### src/rtl/lsu_pkg.sv
// ---------------------------------------------------------------------------
// lsu_pkg
// Shared definitions for the MEM-stage load/store unit:
//   - RV32 load/store funct3 encodings (F3_*)
//   - FSM state type lsu_state_t
//   - access-size decode helpers used by the lane logic
// ---------------------------------------------------------------------------
package lsu_pkg;

    localparam logic [2:0] F3_B  = 3'b000;
    localparam logic [2:0] F3_H  = 3'b001;
    localparam logic [2:0] F3_W  = 3'b010;
    localparam logic [2:0] F3_BU = 3'b100;
    localparam logic [2:0] F3_HU = 3'b101;

    typedef enum logic [1:0] {
        IDLE,
        REQ,
        WAIT,
        DONE
    } lsu_state_t;

    typedef enum logic [1:0] {
        SZ_B,
        SZ_H,
        SZ_W
    } lsu_size_t;

    // Unlisted encodings (011, 110, 111) fall through to word.
    function automatic lsu_size_t f3_size(input logic [2:0] f3);
        case (f3)
            F3_B, F3_BU: return SZ_B;
            F3_H, F3_HU: return SZ_H;
            F3_W:        return SZ_W;
            default:     return SZ_W;
        endcase
    endfunction

    function automatic logic f3_signed(input logic [2:0] f3);
        return (f3 == F3_B) || (f3 == F3_H);
    endfunction

endpackage

### src/rtl/lsu_align.sv
// ---------------------------------------------------------------------------
// lsu_align
// Purely combinational lane logic.
//   Store side: byte-lane strobes and replicated write data.
//   Load side : byte/half extract from the read word plus sign/zero extend.
// Offsets are forced aligned by size: halfword looks only at off[1],
// word ignores the offset entirely.
// Ports:
//   i_st_off, i_st_funct3, i_st_data -> o_wstrb, o_wdata
//   i_ld_off, i_ld_funct3, i_ld_rdata -> o_ld_data
// ---------------------------------------------------------------------------
module lsu_align
    import lsu_pkg::*;
(
    input  logic [1:0]  i_st_off,
    input  logic [2:0]  i_st_funct3,
    input  logic [31:0] i_st_data,
    input  logic [1:0]  i_ld_off,
    input  logic [2:0]  i_ld_funct3,
    input  logic [31:0] i_ld_rdata,
    output logic [3:0]  o_wstrb,
    output logic [31:0] o_wdata,
    output logic [31:0] o_ld_data
);

    logic [7:0]  w_byte;
    logic [15:0] w_half;
    logic        w_sgn;

    assign w_byte = i_ld_rdata[{i_ld_off, 3'b000} +: 8];
    assign w_half = i_ld_off[1] ? i_ld_rdata[31:16] : i_ld_rdata[15:0];
    assign w_sgn  = f3_signed(i_ld_funct3);

    always_comb begin
        // NOTE: every output gets a default first so no path through the case infers a latch.
        o_wstrb = 4'b0000;
        o_wdata = '0;
        case (f3_size(i_st_funct3))
            SZ_B: begin
                o_wstrb = 4'b0001 << i_st_off;
                o_wdata = {4{i_st_data[7:0]}};
            end
            SZ_H: begin
                o_wstrb = i_st_off[1] ? 4'b1100 : 4'b0011;
                o_wdata = {2{i_st_data[15:0]}};
            end
            default: begin
                o_wstrb = 4'b1111;
                o_wdata = i_st_data;
            end
        endcase
    end

    always_comb begin
        o_ld_data = i_ld_rdata;
        case (f3_size(i_ld_funct3))
            SZ_B:    o_ld_data = {{24{w_sgn & w_byte[7]}}, w_byte};
            SZ_H:    o_ld_data = {{16{w_sgn & w_half[15]}}, w_half};
            default: o_ld_data = i_ld_rdata;
        endcase
    end

endmodule

### src/rtl/mem_stage_lsu.sv
// ---------------------------------------------------------------------------
// mem_stage_lsu
// MEM-stage load/store unit. Consumes the EX/MEM register, runs a
// req/gnt/rvalid handshake to data memory and holds stall_out high until
// the access completes. Non-memory instructions see no added latency.
//
// FSM: IDLE -> REQ -> (store) DONE / (load) WAIT -> DONE -> IDLE
//
// Ports:
//   clk, rst (sync, active-high)
//   MemRead_in, MemWrite_in, ALU_in, funct3_in, store_data_in  : from EX/MEM
//   stall_out                                                   : pipeline freeze
//   dm_req, dm_we, dm_addr, dm_wstrb, dm_wdata / dm_gnt,
//   dm_rvalid, dm_rdata                                         : data memory
//   load_data_out                                               : to MEM/WB
//   misalign_out                                                : trap flag
//
// Build option: define MISALIGN_TRAP_EN to reject misaligned half/word
// accesses (IDLE->DONE with misalign_out=1). Without it, offsets are forced
// aligned and misalign_out is tied 0.
// ---------------------------------------------------------------------------
module mem_stage_lsu
    import lsu_pkg::*;
#(
    parameter int ADDR_W = 32,
    parameter int XLEN   = 32
) (
    input  logic              clk,
    input  logic              rst,
    input  logic              MemRead_in,
    input  logic              MemWrite_in,
    input  logic [31:0]       ALU_in,
    input  logic [2:0]        funct3_in,
    input  logic [XLEN-1:0]   store_data_in,
    output logic              stall_out,
    output logic              dm_req,
    output logic              dm_we,
    output logic [ADDR_W-1:0] dm_addr,
    output logic [3:0]        dm_wstrb,
    output logic [XLEN-1:0]   dm_wdata,
    input  logic              dm_gnt,
    input  logic              dm_rvalid,
    input  logic [XLEN-1:0]   dm_rdata,
    output logic [XLEN-1:0]   load_data_out,
    output logic              misalign_out
);

    lsu_state_t  r_state;
    logic [2:0]  r_funct3;
    logic [1:0]  r_off;

    logic        w_op;
    logic        w_trap;
    logic [3:0]  w_wstrb;
    logic [31:0] w_wdata;
    logic [31:0] w_load;

    assign w_op = MemRead_in | MemWrite_in;

`ifdef MISALIGN_TRAP_EN
    logic w_misaligned;
    always_comb begin
        w_misaligned = 1'b0;
        case (f3_size(funct3_in))
            SZ_H:    w_misaligned = ALU_in[0];
            SZ_W:    w_misaligned = (ALU_in[1:0] != 2'b00);
            default: w_misaligned = 1'b0;
        endcase
    end
    assign w_trap = w_misaligned;
`else
    assign w_trap = 1'b0;
    assign misalign_out = 1'b0;
`endif

    // Store lanes come from the live inputs (registered at issue); load
    // extraction uses the offset/funct3 captured at issue.
    lsu_align u_align (
        .i_st_off    (ALU_in[1:0]),
        .i_st_funct3 (funct3_in),
        .i_st_data   (store_data_in),
        .i_ld_off    (r_off),
        .i_ld_funct3 (r_funct3),
        .i_ld_rdata  (dm_rdata),
        .o_wstrb     (w_wstrb),
        .o_wdata     (w_wdata),
        .o_ld_data   (w_load)
    );

    // Combinational so the op presented in IDLE freezes EX/MEM in that same cycle.
    assign stall_out = ((r_state == IDLE) && w_op) || (r_state == REQ) || (r_state == WAIT);

    always_ff @(posedge clk) begin
        // NOTE: state registers use non-blocking assignment so all of them update from pre-edge values.
        if (rst) begin
            r_state       <= IDLE;
            dm_req        <= 1'b0;
            dm_we         <= 1'b0;
            dm_addr       <= '0;
            dm_wstrb      <= 4'b0000;
            dm_wdata      <= '0;
            load_data_out <= '0;
            r_funct3      <= 3'b000;
            r_off         <= 2'b00;
`ifdef MISALIGN_TRAP_EN
            misalign_out  <= 1'b0;
`endif
        end else begin
            case (r_state)
                IDLE: begin
                    if (w_op) begin
                        if (w_trap) begin
                            r_state <= DONE;
`ifdef MISALIGN_TRAP_EN
                            misalign_out <= 1'b1;
`endif
                        end else begin
                            // Store wins when both request bits are set.
                            r_state  <= REQ;
                            dm_req   <= 1'b1;
                            dm_we    <= MemWrite_in;
                            dm_addr  <= {ALU_in[ADDR_W-1:2], 2'b00};
                            dm_wstrb <= MemWrite_in ? w_wstrb : 4'b0000;
                            dm_wdata <= MemWrite_in ? w_wdata : '0;
                            r_funct3 <= funct3_in;
                            r_off    <= ALU_in[1:0];
                        end
                    end
                end
                REQ: begin
                    if (dm_gnt) begin
                        dm_req  <= 1'b0;
                        r_state <= dm_we ? DONE : WAIT;
                    end
                end
                WAIT: begin
                    if (dm_rvalid) begin
                        load_data_out <= w_load;
                        r_state       <= DONE;
                    end
                end
                DONE: begin
                    // The instruction advances at this edge; its request bits
                    // are still visible and must not re-issue.
                    r_state <= IDLE;
`ifdef MISALIGN_TRAP_EN
                    misalign_out <= 1'b0;
`endif
                end
                default: r_state <= IDLE;
            endcase
        end
    end

endmodule

### config.mk
export PLATFORM = ihp-sg13g2
export DESIGN_NAME = mem_stage_lsu
export DESIGN_NICKNAME = d
export VERILOG_FILES = /design/src/rtl/lsu_pkg.sv /design/src/rtl/lsu_align.sv /design/src/rtl/mem_stage_lsu.sv
export SDC_FILE = /design/constraint.sdc
export NUM_CORES = 1
export LEC_CHECK = 0
export BUFFER_PORTS_ARGS = -buffer_cell sg13g2_buf_2
export CORE_MARGIN = 24
export CORE_UTILIZATION = 40
export CTS_BUF_LIST = sg13g2_buf_8 sg13g2_buf_16
export CTS_CLUSTER_DIAMETER = 100
export DETAILED_ROUTE_END_ITERATION = 8
export PLACE_DENSITY_LB_ADDON = 0.15
export SLEW_MARGIN = 20
export SYNTH_ARGS = -nofsm -noshare
export SYNTH_HDL_FRONTEND = slang
export SYNTH_SLANG_ARGS = --single-unit
export TNS_END_PERCENT = 20
### constraint.sdc
create_clock -name clk -period 3 [get_ports clk]
set_input_delay 0.3 -clock clk [delete_from_list [all_inputs] [get_ports clk]]
set_output_delay 0.3 -clock clk [all_outputs]
set_load 0.02 [all_outputs]
* After elaboration in Yosys (flattened, before gate mapping)
Index checks and enable logic that the tools add are counted.
** Storage, ports and cells
- ROM bits :: 0
- RAM bits :: 0
- Bits in registers :: 107
- Input port bits :: 105
- Output and inout port bits :: 104
- Memories kept :: 0
- Word-level logic and storage cells :: 63
- Latch bits :: 0
** Operators by class
- Multipliers :: 0
- Add/subtract/negate cells :: 0
- Multiplexer cells :: 17
- Bitwise operators :: 3
- Reduce and logical (&&, ||, !) cells :: 18
- Equal/unequal tests :: 14
- Shift-type cells :: 2
- Magnitude comparators :: 0
- Divide/modulo/power cells :: 0
** Operators by type and width (number)
- case mux 32 bit (2 select lines) :: 2
- 2-to-1 mux 32 bit :: 1
- variable part select 32 x 6 -> 8 bit :: 1
- 2-to-1 mux 16 bit :: 1
- equality test 3 bit (second input constant) :: 4
- 2-to-1 mux 4 bit :: 2
- case mux 2 bit (2 select lines) :: 2
- case mux 2 bit (4 select lines) :: 1
- case mux 4 bit (2 select lines) :: 1
- OR reduction 2 bit :: 4
- equality test 2 x 1 -> 1 bit (second input constant) :: 3
- equality test 3 x 1 -> 1 bit (second input constant) :: 2
- logical NOT 2 bit :: 3
- logical NOT 3 bit :: 2
- 2-to-1 mux 2 bit :: 3
- inequality test 2 bit (second input constant) :: 3
- AND reduction 3 bit :: 2
- equality test 2 bit (second input constant) :: 2
- AND reduction 2 bit :: 2
- left shift 1 x 2 -> 4 bit (first input constant) :: 1
- logical OR 1 bit :: 3
- 2-to-1 mux 1 bit :: 3
- AND 1 bit :: 2
- case mux 1 bit (2 select lines) :: 1
- 3 further kinds :: 3

* Depth between registers and ports, before layout
Gate-level depths: netlist (run 1).
- Depth after elaboration :: 6
- Mapped depth :: 8
- Depth with buffers taken out :: 4

* Cells and area by module
A second synthesis (run 1) with hierarchy kept.
** Unflattened totals
- Cell total of the unflattened synthesis :: 633
- Area total of the unflattened synthesis :: 10840.6 um^2
** Modules (own cells, without submodules)
- mem_stage_lsu :: area an instance 9030.2 um^2, cells each 462, times used 1, sequential area each 5241.8 um^2
- lsu_align :: area an instance 1810.4 um^2, cells each 171, times used 1, sequential area each 0.0 um^2

* Least setup slack after synthesis (run 1)
OpenSTA, ideal clock, no wires.
- Kind :: input -> register
- From :: input dm_rdata[23]
- To :: register load_data_out[22]
- Stages :: 6
- Path slack :: 1.963 ns
- Data required time :: 2.865 ns
- Path buffers :: 2
- Arrival time :: 0.902 ns
- Library setup time :: 0.135 ns
- Cells stage by stage :: and2_1 a21o_1 a221oi_1 buf_4 buf_16 a221oi_1
** Between the ends
- Word-level cells in the longest chain between the ends :: 3
** Ends and longest elaborated chain
- start, declared :: line mem_stage_lsu.sv:43 : input logic [XLEN-1:0] dm_rdata,
- variable part select 32 x 6 -> 8 bit :: line lsu_align.sv:30 : assign w_byte = i_ld_rdata[{i_ld_off, 3'b000} +: 8];
- AND 1 bit :: line lsu_align.sv:57 : SZ_B: o_ld_data = {{24{w_sgn & w_byte[7]}}, w_byte};
- case mux 32 bit (2 select lines) :: line lsu_align.sv:56 : case (f3_size(i_ld_funct3))
- end signal, assigned :: line mem_stage_lsu.sv:138 : load_data_out <= w_load;
- end, declared :: line mem_stage_lsu.sv:44 : output logic [XLEN-1:0] load_data_out,
No other way between the ends.
A chain may end at the register's enable or synchronous reset.

* Worst setup path in the final report (run 1)
- From :: register r_state[1]
- To :: register dm_wdata[24]
** Between the ends
- Word-level cells in the longest chain between the ends :: 2
** Ends and longest elaborated chain
- start, declared :: line mem_stage_lsu.sv:48 : lsu_state_t r_state;
- start signal, assigned :: line mem_stage_lsu.sv:133 : r_state <= dm_we ? DONE : WAIT;
- logical NOT 2 bit :: line mem_stage_lsu.sv:109 : case (r_state)
- AND reduction 2 bit (no source line)
- end signal, assigned :: line mem_stage_lsu.sv:124 : dm_wdata <= MemWrite_in ? w_wdata : '0;
- end, declared :: line mem_stage_lsu.sv:40 : output logic [XLEN-1:0] dm_wdata,
No other way between the ends.

==> summary.md, run 1 <==
| Metric | Value |
|---|---|
| H-tree levels | `4` |
| Antenna Nets Post-Route | `0` |
| Post-DP HPWL | `between 20,000 and 25,000 um` |
| Row cnt | `40` |
| Setup Crit Path Kind | `flop to flop` |
| Final WL | `26,300 um` |
| CTS clk-pin slew, worst paths | `around 30 ps` |
| Crit path DAT | `roughly 1700 ps` |
| Initial antenna violation count | `0` |
| Die height | `roughly 200 um` |
| Top cell family by delay on the critical path | `buffers and inverters` |
| Top-count cell post-synth | `dfrbpq_1` |
| Final setup violation count | `0` |
| Syn Std Cell Area | `0.00983 mm^2` |
| Total power draw | `0.00377 W` |
| Top-area cell type share of the netlist area | `0.533` |
| Critical Path RT | `3180 ps` |
| Top FF cell, synth | `dfrbpq_1` |
| Yosys warns | `1` |
| Worst Tran Pin Value | `approximately 610 ps` |
| CTS tree | `done` |
| Post-synthesis simple-gate area fraction | `0.151` |
| Final Max Slew Viols | `0` |
| Port Buf Inserts | `205` |
| Mapped Cells | `570` |
| Syn-to-layout area delta | `32.6%` |
| Worst rel slew slack | `0.755` |
| Mux cell area share after synthesis | `0.0609` |
| Syn avg cell area | `17.3 um^2` |
| Setup slack, reg-to-reg | `1530 ps` |
| CP cell instances | `nor2_2 -> and2_1 -> buf_1 -> buf_1 -> buf_1 -> buf_1 -> a22oi_1 -> nor2_1` |
| Clock latency on the worst-skew pair | `300 ps` |
| Final period utilization | `0.492` |
| Max-fanout violation count | `1` |
| Ant. Diodes | `0` |
| CP Max Fanout | `8` |
| Synth cell count leaders | `dfrbpq_1 (107), nand2_1 (100), nor2_1 (51), a21oi_1 (48), a22oi_1 (45)` |
| DR vias | `a little under 5k` |
| Placed Area | `0.0123 mm^2` |
| Tapcell Cnt | `0` |
| Routed wl Metal4 | `366 um` |
| Post-DR vias/cell | `5.41` |
| Fillers | `1,368` |
| Hold slack | `170 ps` |
| Routed WL per cell | `29.0 um` |
| Compound-gate portion of the synthesized area | `0.170` |
| RSZ-0062 raised after global routing | `false` |
| Largest net degree at the start of global routing | `17` |
| CTS max path bufs | `2` |
| Share of layout cells above drive strength 1 | `0.248` |
| Root Driver | `buf_8` |
| Total gr overflow | `0` |
| DRC | `0` |
| First-pass GRT wire length | `38,800 um` |
| Initial drt markers | `between 300 and 400` |
| Leak | `730 nW` |
| Largest stage delay, worst path | `between 200 and 250 ps` |
| Failing checks | `max-fanout violations` |
| Peak Freq | `678 MHz` |
| Skew final | `7.17 ps` |
| Area leader, netlist | `dfrbpq_1` |
| GR Util All Layers | `0.0833` |
| Die X | `205 um` |
| Max-cap check violation count | `0` |
| Worst vdd ir | `around 3.8 mV` |
| Metal3 WL | `11,300 um` |
| CORE AREA | `0.0237 mm^2` |
| Vias in the first global route | `~5.3k` |
| Status | `complete, but fails checks` |
| Design area | `0.0130 mm^2` |
| Synth top area cells | `dfrbpq_1 (53%), nand2_1 (7.4%), mux2_1 (6.1%)` |
| CTS buffer count | `17` |
| Most used cell, CP | `buf_1` |
| P per Cell Area | `just under 300 mW/mm^2` |
| Crit path max-delay cell type | `dfrbpq_1` |
| Gpl congestion | `about 0.59` |
| Die area | `0.0419 mm^2` |
| Initial Util | `0.416` |
| Final Hold Fails | `0` |
| Buf/Inv on CP | `4` |
| Post-synthesis sequential area ratio | `0.533` |
| Largest family of logic cells by synthesized area | `compound AO/OA/AOI/OAI gates` |
| Crit start category | `flop` |
| Post-CTS Setup Bufs | `0` |
| CP Capture Type | `flop` |
| CTS resizes | `0` |
| Post-synth cell types | `27` |
| XOR/XNOR Fraction of Synth Area | `0` |
| I/O Pins | `209` |
| Highest metal used | `Metal4` |
| Flops & latches, synth | `approximately 110` |
| Fin nets | `1,009` |
| Clk sinks | `107` |
| Period minus WS final | `approximately 1500 ps` |
| Fin util | `0.551` |
| Setup TNS | `0 ps` |
| Min-Delay Path Class | `input port to flop` |
| DRT Metal2 WL | `14,600 um` |
| Router iterations before antenna repair | `4` |
| # hold bufs at CTS | `0` |
[final timing paths]
kind | depth (start not counted) | from | end
min reg2reg | 2 | dm_addr[10] | dm_addr[10]
min | 3 | ALU_in[10] | dm_addr[10]
max | 8 | r_state[1] | dm_wdata[24]
max reg2reg | 8 | r_state[1] | dm_wdata[24]
[cell type report]
cell class,instances,area (um^2),area share
flip-flops and latches,107,5240,0.402
multi-input cells,372,3760,0.288
clock buffers,17,749,0.0575
inverters,32,176,0.0135
clock inverters,5,27.2,0.00209
repair buffers,264,2290,0.176
tie cells,110,798,0.0612
[power breakdown]
| group | internal (W) | total, W | switching, W |
|---|---|---|---|
| clock network | 0.000804 | 0.00121 | 0.000410 |
| registers | 0.00205 | 0.00209 | 0.0000369 |
| logic | 0.000185 | 0.000464 | 0.000279 |
[flip-flops by register name, indices dropped and copies added (netlist names)]
name and count:
dm_we 1, r_off 2, r_state 2, dm_wstrb 4, r_funct3 3, dm_req 1, dm_wdata 32, load_data_out 32
dm_addr 30
[worst min-delay path, cell delays in order]
cell,delay [ps]
buf_2,60
nand2_1,30
a21oi_1,50
[cells in the final DEF, fill, tap and decap left out]
cell | netlist | final
o21ai_1 | 5 | 5
nor2b_1 | 12 | 12
dfrbpq_1 | 107 | 107
inv_1 | 31 | 36
a221oi_1 | 37 | 37
nand2b_1 | 5 | 5
nand3_1 | 1 | 1
nand2_2 | 1 | 1
inv_2 | 1 | 1
buf_2 | 18 | 205
buf_8 | 4 | 1
tielo | 1 | 3
buf_1 | 25 | 59
a21o_1 | 13 | 13
nor3_1 | 7 | 7
nor2_1 | 51 | 51
nor2_2 | 1 | 1
nand3b_1 | 6 | 6
tiehi | 1 | 107
a22oi_1 | 45 | 45
mux2_1 | 33 | 33
a21oi_1 | 48 | 48
or2_1 | 3 | 3
nand2_1 | 100 | 100
buf_16 | 2 | 16
and2_1 | 4 | 4
[routing by layer]
metal | track usage | up-vias
Metal4 | 0 | 0
Metal3 | 0.129 | 80
Metal1 | - | 2615
Metal2 | 0.214 | 2213
Metal5 | 0 | -
[cells by family after synthesis]
kind of cell / count (synthesis)
other: 2
flip-flops: 107
AND/OR/NAND/NOR: 191
multiplexers: 33
buffers and inverters: 89
AO/OA/AOI/OAI: 148
[stage by stage]
step / setup WS, ps / instances
3_3_place_gp: 1530 / 885
2_1_floorplan: 1960 / 678
6_report: 1530 / 907
3_5_place_dp: 1470 / 885
5_1_grt: 1330 / 907
4_1_cts: 1500 / 907
(Power assumes the default switching activity.)
==> inputs of run 2 (changes only) <==
--- a/config.mk
+++ b/config.mk
@@ -5,6 +5,7 @@
 export SDC_FILE = /design/constraint.sdc
 export NUM_CORES = 1
 export LEC_CHECK = 0
+export ABC_AREA = 1
 export BUFFER_PORTS_ARGS = -buffer_cell sg13g2_buf_2
 export CORE_MARGIN = 24
 export CORE_UTILIZATION = 40
==> constraint.sdc (replaced) <==
create_clock -name clk -period 1.42 [get_ports clk]
set_input_delay 0.142 -clock clk [delete_from_list [all_inputs] [get_ports clk]]
set_output_delay 0.142 -clock clk [all_outputs]
set_load 0.02 [all_outputs]
==> summary.md, run 2 <==
| Metric | Value |
|---|---|
| Crit path max-delay cell type | `dfrbpq_1` |
| Crit path DAT | `1160 ps (-490 ps)` |
| Die area | `0.0417 mm^2 (-0.68%)` |
| Critical Path RT | `1280 ps (-1900 ps)` |
| Router iterations before antenna repair | `4 (unchanged)` |
| Clk sinks | `107 (unchanged)` |
| Max-fanout violation count | `1 (unchanged)` |
| I/O Pins | `209 (unchanged)` |
| Setup WS post-layout | `117 ps (-1410 ps)` |
| Syn-to-layout area delta | `37.5%` |
| Most frequent cells in the layout | `buf_2 (213), a21oi_1 (137), dfrbpq_1 (107), tiehi (107), nand2_1 (87)` |
| Initial drt markers | `174 (-43%)` |
| Final setup violation count | `0 (unchanged)` |
| Crit path from | `r_state[0]` |
| Skew final | `4.55 ps (-2.63 ps)` |
| R2R depth | `9 (+1)` |
| Total gr overflow | `0 (unchanged)` |
| Die X | `204 um (-0.34%)` |
| Hold slack | `51.6 ps (-118 ps)` |
| R2r startpoint | `r_state[0]` |
| Final WL | `25,200 um (-4.2%)` |
| Setup Crit Path Kind | `flop to output pin` |
| Commonest non-fill, non-tap cell in the layout | `buf_2` |
| CP Max Fanout | `7 (-1)` |
| Die height | `204 um (-0.34%)` |
| Vias in the first global route | `5,423 (+1.7%)` |
| Share of layout cells above drive strength 1 | `0.252 (+0.00390)` |
| Ant. Diodes | `0 (unchanged)` |
| Post-synth cell types | `22 (-19%)` |
| CP endpoint | `stall_out` |
| GR Util All Layers | `0.0801 (-0.00323)` |
| CORE AREA | `0.0236 mm^2 (-0.31%)` |
| Post-synthesis sequential area ratio | `0.538 (+0.00471)` |
| CTS buffer count | `17 (unchanged)` |
| CTS max path bufs | `2 (unchanged)` |
| Final non-filler cell total | `1,016 (+12%)` |
| Post-DR vias/cell | `5.02 (-7.2%)` |
| Max-cap check violation count | `0 (unchanged)` |
| DRC | `0 (unchanged)` |
| First-pass GRT wire length | `37,500 um (-3.4%)` |
| Syn Std Cell Area | `0.00975 mm^2 (-0.89%)` |
| CTS tree | `done` |
| Routed WL per cell | `24.8 um (-14%)` |
| Final period utilization | `0.917` |
| Root Driver | `buf_8` |
| H-tree levels | `4 (unchanged)` |
| Setup slack at placement | `172 ps (-1300 ps)` |
| Biggest regs | `dm_wdata: 32 flops, load_data_out: 32 flops, dm_addr: 30 flops` |
| Flops & latches, synth | `107 (unchanged)` |
| Top FF cell, synth | `dfrbpq_1` |
| Tapcell Cnt | `0 (unchanged)` |
| Min-Delay Path Class | `input port to flop` |
| Syn avg cell area | `15.0 um^2 (-13%)` |
| Antenna Nets Post-Route | `0 (unchanged)` |
| Crit start category | `flop` |
| Top-area cell type share of the netlist area | `0.538 (+0.00471)` |
| Gpl congestion | `0.563 (-4.3%)` |
| CTS clk-pin slew, worst paths | `30 ps (about the same)` |
| Most used cell, CP | `buf_2` |
| Fillers | `1,384 (+1.2%)` |
| Worst Tran Pin Value | `373 ps (-242 ps)` |
| Worst rel slew slack | `0.851 (+0.0964)` |
| Leak | `696 nW (-4.6%)` |
| Setup slack, reg-to-reg | `120 ps (-1410 ps)` |
| DR vias | `5,100 (+3.9%)` |
| Reg-to-reg endpoint | `dm_wdata[22]` |
| Mapped Cells | `648 (+14%)` |
| Final Max Slew Viols | `0 (unchanged)` |
| Failing checks | `max-fanout violations` |
| Synth cell count leaders | `a21oi_1 (137), dfrbpq_1 (107), nand2_1 (87), o21ai_1 (82), inv_1 (77)` |
| Largest stage delay, worst path | `220 ps (-20 ps)` |
| Initial antenna violation count | `0 (unchanged)` |
| P per Cell Area | `674 mW/mm^2 (+130%)` |
| Post-DP HPWL | `21,200 um (-4.0%)` |
| Initial Util | `0.413 (-0.00241)` |
| Clock latency on the worst-skew pair | `300 ps (about the same)` |
| CP Capture Type | `output pin` |
| Port Buf Inserts | `205 (unchanged)` |
| Synth top area cells | `dfrbpq_1 (54%), a21oi_1 (13%), o21ai_1 (7.6%)` |
| CP cell instances | `nor2_1 -> o21ai_1 -> buf_2 -> buf_2 -> nand3_1 -> buf_2` |
| Fin nets | `1,118 (+11%)` |
| Worst vdd ir | `7.22 mV (+89%)` |
| DP Cell Count | `989 (+12%)` |
| Final Hold Fails | `0 (unchanged)` |
| Area leader, netlist | `dfrbpq_1` |
| Row cnt | `40 (unchanged)` |
| Top-count cell post-synth | `a21oi_1` |
| Yosys warns | `1 (unchanged)` |
| Peak Freq | `768 MHz` |
| Largest net degree at the start of global routing | `17 (unchanged)` |
| Status | `complete, but fails checks` |
| Metal3 WL | `11,800 um (+4.1%)` |
| Routed wl Metal4 | `343 um (-6.3%)` |
| Period minus WS final | `between 1000 and 1500 ps` |
| DRT Metal2 WL | `13,100 um (-11%)` |
[run 2: changes by cell type in the layout (fill, tap and decap cells not counted), sizes merged, moves of 4 or more]
cell,delta
inv,+45
nor2b,+30
a21o,-13
buf,+21
mux2,-32
a22oi,-26
nor2,-31
a21oi,+89
and2,-4
nand3,+8
nand2,-10
o21ai,+77
a221oi,-37
nand3b,-6
[run 2: report_power, final]
group	switching, W	total [W]	internal (W)
Combinational	0.00111	0.00175	0.000646
Clock	0.000856	0.00255	0.00170
Sequential	0.000132	0.00473	0.00460
[run 2: logic make-up (layout without fill, tap and decap cells)]
kind of cell           after synthesis  in the layout  share of synthesized area
muxes                                1              1                    0.00186
AOI/OAI and AO/OA                  238            238                      0.225
other                                2            110                    0.00149
DFF                                107            107                      0.538
and+or+nand+nor                    176            176                      0.153
buffers and inverters              124            384                     0.0812
[run 2: worst min path at each step]
| stage | start | slack [ps] | endpoint | depth (start not counted) |
|---|---|---|---|---|
| floorplan | store_data_in[0] | 270 | dm_wdata[0] | 2 |
| global route | ALU_in[12] | 30 | dm_addr[12] | 3 |
| CTS | ALU_in[8] | 20 | dm_addr[8] | 3 |
| global placement | dm_addr[31] | 280 | dm_addr[31] | 2 |
| detailed placement | dm_addr[7] | 280 | dm_addr[7] | 2 |
| finish | ALU_in[26] | 50 | dm_addr[26] | 3 |
[run 2: metal layers]
metal / up-vias / global-route usage / share of wire
Metal4: 0 / 0 / 0.014
Metal2: 2191 / 0.189 / 0.52
Metal3: 70 / 0.137 / 0.47
Metal5: - / 0 / 0
Metal1: 2839 / - / -
[run 2: layout make-up]
cell class                      instances  area, um^2  share of cell area
Clock inverter                          5        27.2             0.00203
Multi-Input combinational cell        415        3700               0.276
Clock buffer                           17         749              0.0559
Timing Repair Buffer                  285        2470               0.184
Inverter                               77         419              0.0313
Tie cell                              110         798              0.0595
Sequential cell                       107        5240               0.391
[run 2: metrics by stage]
step | cell area (um^2) | total power, W | setup TNS (ps) | util
2_1_floorplan | 10500 | 0.00576 | 0 | -
3_3_place_gp | 12600 | 0.00650 | 0 | 0.534
3_5_place_dp | 12600 | 0.00651 | 0 | 0.534
4_1_cts | 13400 | 0.00909 | 0 | 0.567
5_1_grt | 13400 | 0.00944 | -16.7 | 0.568
6_report | 13400 | 0.00904 | 0 | 0.568
[run 2: timing repair]
action / 4_1_cts / 5_1_grt
setup endpoints to repair: 0 / 1
resized for setup: 0 / 1
hold buffers: 0 / 0
setup buffers: 0 / 5
[run 2: worst max-delay path, delay by kind of cell, from the launching register on]
| kind | cells | cell delay [ps] |
|---|---|---|
| and+or+nand+nor | 2 | 200 |
| AOI/OAI and AO/OA | 1 | 60 |
| DFF | 1 | 220 |
| buffers and inverters | 3 | 390 |
==> inputs of run 3 (changes only) <==
--- a/config.mk
+++ b/config.mk
@@ -16,5 +16,6 @@
 export SLEW_MARGIN = 20
 export SYNTH_ARGS = -nofsm -noshare
 export SYNTH_HDL_FRONTEND = slang
+export SYNTH_HIERARCHICAL = 1
 export SYNTH_SLANG_ARGS = --single-unit
 export TNS_END_PERCENT = 20
==> summary.md, run 3 <==
| Metric | Value |
|---|---|
| Routed wl Metal4 | `323 um (-5.8%)` |
| Peak Freq | `802 MHz (+4.5%)` |
| Skew final | `7.22 ps (+2.67 ps)` |
| Initial drt markers | `195 (+12%)` |
| Synth cell count leaders | `nor2_1 (145), dfrbpq_1 (107), nand2_1 (95), nand3_1 (79), nor3_1 (67)` |
| Biggest regs | `dm_wdata: 32 flops, load_data_out: 32 flops, dm_addr: 30 flops` |
| Total power draw | `0.00832 W (-7.9%)` |
| Die area | `0.0434 mm^2 (+4.2%)` |
| CP cell instances | `nor2_2 -> buf_1 -> buf_1 -> buf_1 -> nand3_1 -> a21oi_1` |
| Period minus WS final | `1250 ps (-55.8 ps)` |
| Worst vdd ir | `7.20 mV (-0.31%)` |
| Max-fanout violation count | `1 (unchanged)` |
| Status | `complete, but fails checks` |
| Syn-to-layout area delta | `32.4%` |
| Post-DR vias/cell | `5.10 (+1.6%)` |
| Critical Path RT | `1590 ps (+310 ps)` |
| Setup slack, reg-to-reg | `170 ps (+60 ps)` |
| Syn Std Cell Area | `0.0103 mm^2 (+5.5%)` |
| Antenna Nets Post-Route | `0 (unchanged)` |
| Post-synth cell types | `26 (+18%)` |
| Root Driver | `buf_8` |
| CTS max path bufs | `2 (unchanged)` |
| Max-cap check violation count | `0 (unchanged)` |
| Vias in the first global route | `5,643 (+4.1%)` |
| Flops & latches, synth | `107 (unchanged)` |
| Routed WL per cell | `25.1 um (+1.3%)` |
| Hold Path Stages | `3 (unchanged)` |
| CTS buffer count | `17 (unchanged)` |
| Placed Area | `0.0128 mm^2 (+1.9%)` |
| Reg-to-reg endpoint | `dm_wdata[21]` |
| Commonest non-fill, non-tap cell in the layout | `buf_2` |
| Crit path max-delay cell type | `dfrbpq_1` |
| DRT Metal2 WL | `14,000 um (+6.9%)` |
| Initial antenna violation count | `0 (unchanged)` |
| First-pass GRT wire length | `38,800 um (+3.5%)` |
| Hold wc startpoint | `funct3_in[2]` |
| R2R depth | `6 (-3)` |
| R2r startpoint | `r_state[0]` |
| Crit start category | `flop` |
| Logic pwr share | `0.150 (-0.044)` |
| Post-synthesis sequential area ratio | `0.510 (-0.0281)` |
| Total gr overflow | `0 (unchanged)` |
| GR Util All Layers | `0.0808 (+0.000700)` |
| Crit path DAT | `1420 ps (+260 ps)` |
| Setup Crit Path Kind | `flop to flop` |
| Final WL | `26,400 um (+4.6%)` |
| Hold EP | `r_funct3[2]` |
| Setup TNS | `0 ps (unchanged)` |
| CTS clk-pin slew, worst paths | `30 ps (about the same)` |
| Seq pwr share | `0.539 (+0.016)` |
| Leak | `766 nW (+10%)` |
| Tapcell Cnt | `0 (unchanged)` |
| CP Capture Type | `flop` |
| Final non-filler cell total | `1,049 (+3.2%)` |
| Gpl congestion | `0.588 (+4.4%)` |
| Syn avg cell area | `14.8 um^2 (-1.9%)` |
| Final setup violation count | `0 (unchanged)` |
| DR vias | `5,350 (+4.9%)` |
| Largest stage delay, worst path | `230 ps (about the same)` |
| Top FF cell, synth | `dfrbpq_1` |
| Metal3 WL | `12,100 um (+2.5%)` |
| H-tree levels | `4 (unchanged)` |
| Initial Util | `0.414 (+0.000673)` |
| Final Max Slew Viols | `0 (unchanged)` |
| Die height | `208 um (+2.1%)` |
| Worst Tran Pin Value | `295 ps (-77.1 ps)` |
| CP Max Fanout | `8 (+1)` |
| Share of layout cells above drive strength 1 | `0.230 (-0.0222)` |
| Worst rel slew slack | `0.882 (+0.0308)` |
| Most used cell, CP | `buf_1` |
| CTS tree | `done` |
| Die X | `208 um (+2.1%)` |
| CORE AREA | `0.0248 mm^2 (+5.3%)` |
| Final Hold Fails | `0 (unchanged)` |
| Clk sinks | `107 (unchanged)` |
| Failing checks | `max-fanout violations` |
| Design area | `0.0136 mm^2 (+1.6%)` |
| Post-DP HPWL | `22,100 um (+4.1%)` |
| Mapped Cells | `697 (+7.6%)` |
| # hold bufs at CTS | `0 (unchanged)` |
| I/O Pins | `209 (unchanged)` |
| Fin nets | `1,151 (+3.0%)` |
| Final period utilization | `0.878 (-0.0393)` |
| Router iterations before antenna repair | `4 (unchanged)` |
| Area leader, netlist | `dfrbpq_1` |
| Top-area cell type share of the netlist area | `0.510 (-0.0281)` |
| RSZ-0062 raised after global routing | `false` |
| Row cnt | `41 (+2.5%)` |
| Ant. Diodes | `0 (unchanged)` |
| Largest net degree at the start of global routing | `17 (unchanged)` |
| Most frequent cells in the layout | `buf_2 (209), nor2_1 (145), dfrbpq_1 (107), tiehi (107), nand2_1 (95)` |
| Synth top area cells | `dfrbpq_1 (51%), nor2_1 (10%), nand3_1 (7.0%)` |
| Highest metal used | `Metal5` |
| Clock latency on the worst-skew pair | `300 ps (about the same)` |
| Clk pwr share | `0.311 (+0.028)` |
| Switching share of power | `0.211 (-0.0215)` |
| DRC | `0 (unchanged)` |
| Pint | `0.00657 W (-5.4%)` |
| Yosys warns | `4 (+3)` |
| Port Buf Inserts | `205 (unchanged)` |
| Min-Delay Path Class | `input port to flop` |
| P per Cell Area | `611 mW/mm^2 (-9.4%)` |
| Psw | `0.00175 W (-16%)` |
| DP Cell Count | `1,026 (+3.7%)` |
| Top-count cell post-synth | `nor2_1` |
==> run 3: kinds of logic after synthesis <==
logic type,after synthesis,share of synthesized area
and+or+nand+nor,414,0.325
DFF,107,0.510
buffers and inverters,90,0.0820
AOI/OAI and AO/OA,76,0.0676
muxes,8,0.0141
other,2,0.00141
==> run 3: repair_timing <==
action                     CTS  global route
resized for setup            0             1
setup endpoints to repair    0             1
setup buffers                0             1
==> run 3: power groups by stage <==
stage / Sequential, W / Combinational [W] / Clock [W]
2_1_floorplan: 0.00462 / 0.000700 / 0
3_3_place_gp: 0.00452 / 0.00124 / 0
3_5_place_dp: 0.00452 / 0.00125 / 0
4_1_cts: 0.00449 / 0.00125 / 0.00264
5_1_grt: 0.00450 / 0.00139 / 0.00275
6_report: 0.00448 / 0.00124 / 0.00259
==> run 3: critical path: cells and delay by family, from the launching register on <==
family | cells | cell delay [ps]
buffers and inverters | 3 | 550
AND/OR/NAND/NOR | 2 | 260
flip-flops | 1 | 230
AO/OA/AOI/OAI | 1 | 90
==> run 3: final cells by class <==
class / instances / area (um^2)
tie cells: 110 / 798
repair buffers: 281 / 2440
fillers: 1477 / 11200
clock inverters: 5 / 27.2
flip-flops and latches: 107 / 5240
clock buffers: 17 / 749
multi-input cells: 498 / 4180
inverters: 31 / 178
==> run 3: how the worst max path moves through the flow <==
stage	startpoint	end	slack, ps	cells after the start
after floorplan	r_funct3[1]	load_data_out[17]	380	9
after global placement	MemWrite_in	dm_addr[20]	200	6
after detailed placement	MemWrite_in	dm_addr[15]	130	6
after CTS	r_state[0]	dm_addr[5]	120	7
after global routing	r_state[0]	dm_addr[6]	7	6
final	r_state[0]	dm_wdata[21]	170	6
==> run 3: through the flow <==
| step | hold slack (ps) | worst slack, ps | utilization |
|---|---|---|---|
| final | 26.3 | 173 | 0.548 |
| after global routing | 3.75 | 7.15 | 0.548 |
| after CTS | 0.965 | 115 | 0.548 |
| after detailed placement | 293 | 130 | 0.517 |
| after global placement | 288 | 197 | 0.516 |
| after floorplan | 265 | 377 | - |
==> run 3: routing by layer <==
metal | up-vias | GRT usage
Metal5 | - | 0
Metal4 | 2 | 0
Metal3 | 59 | 0.135
Metal2 | 2344 | 0.194
Metal1 | 2945 | -
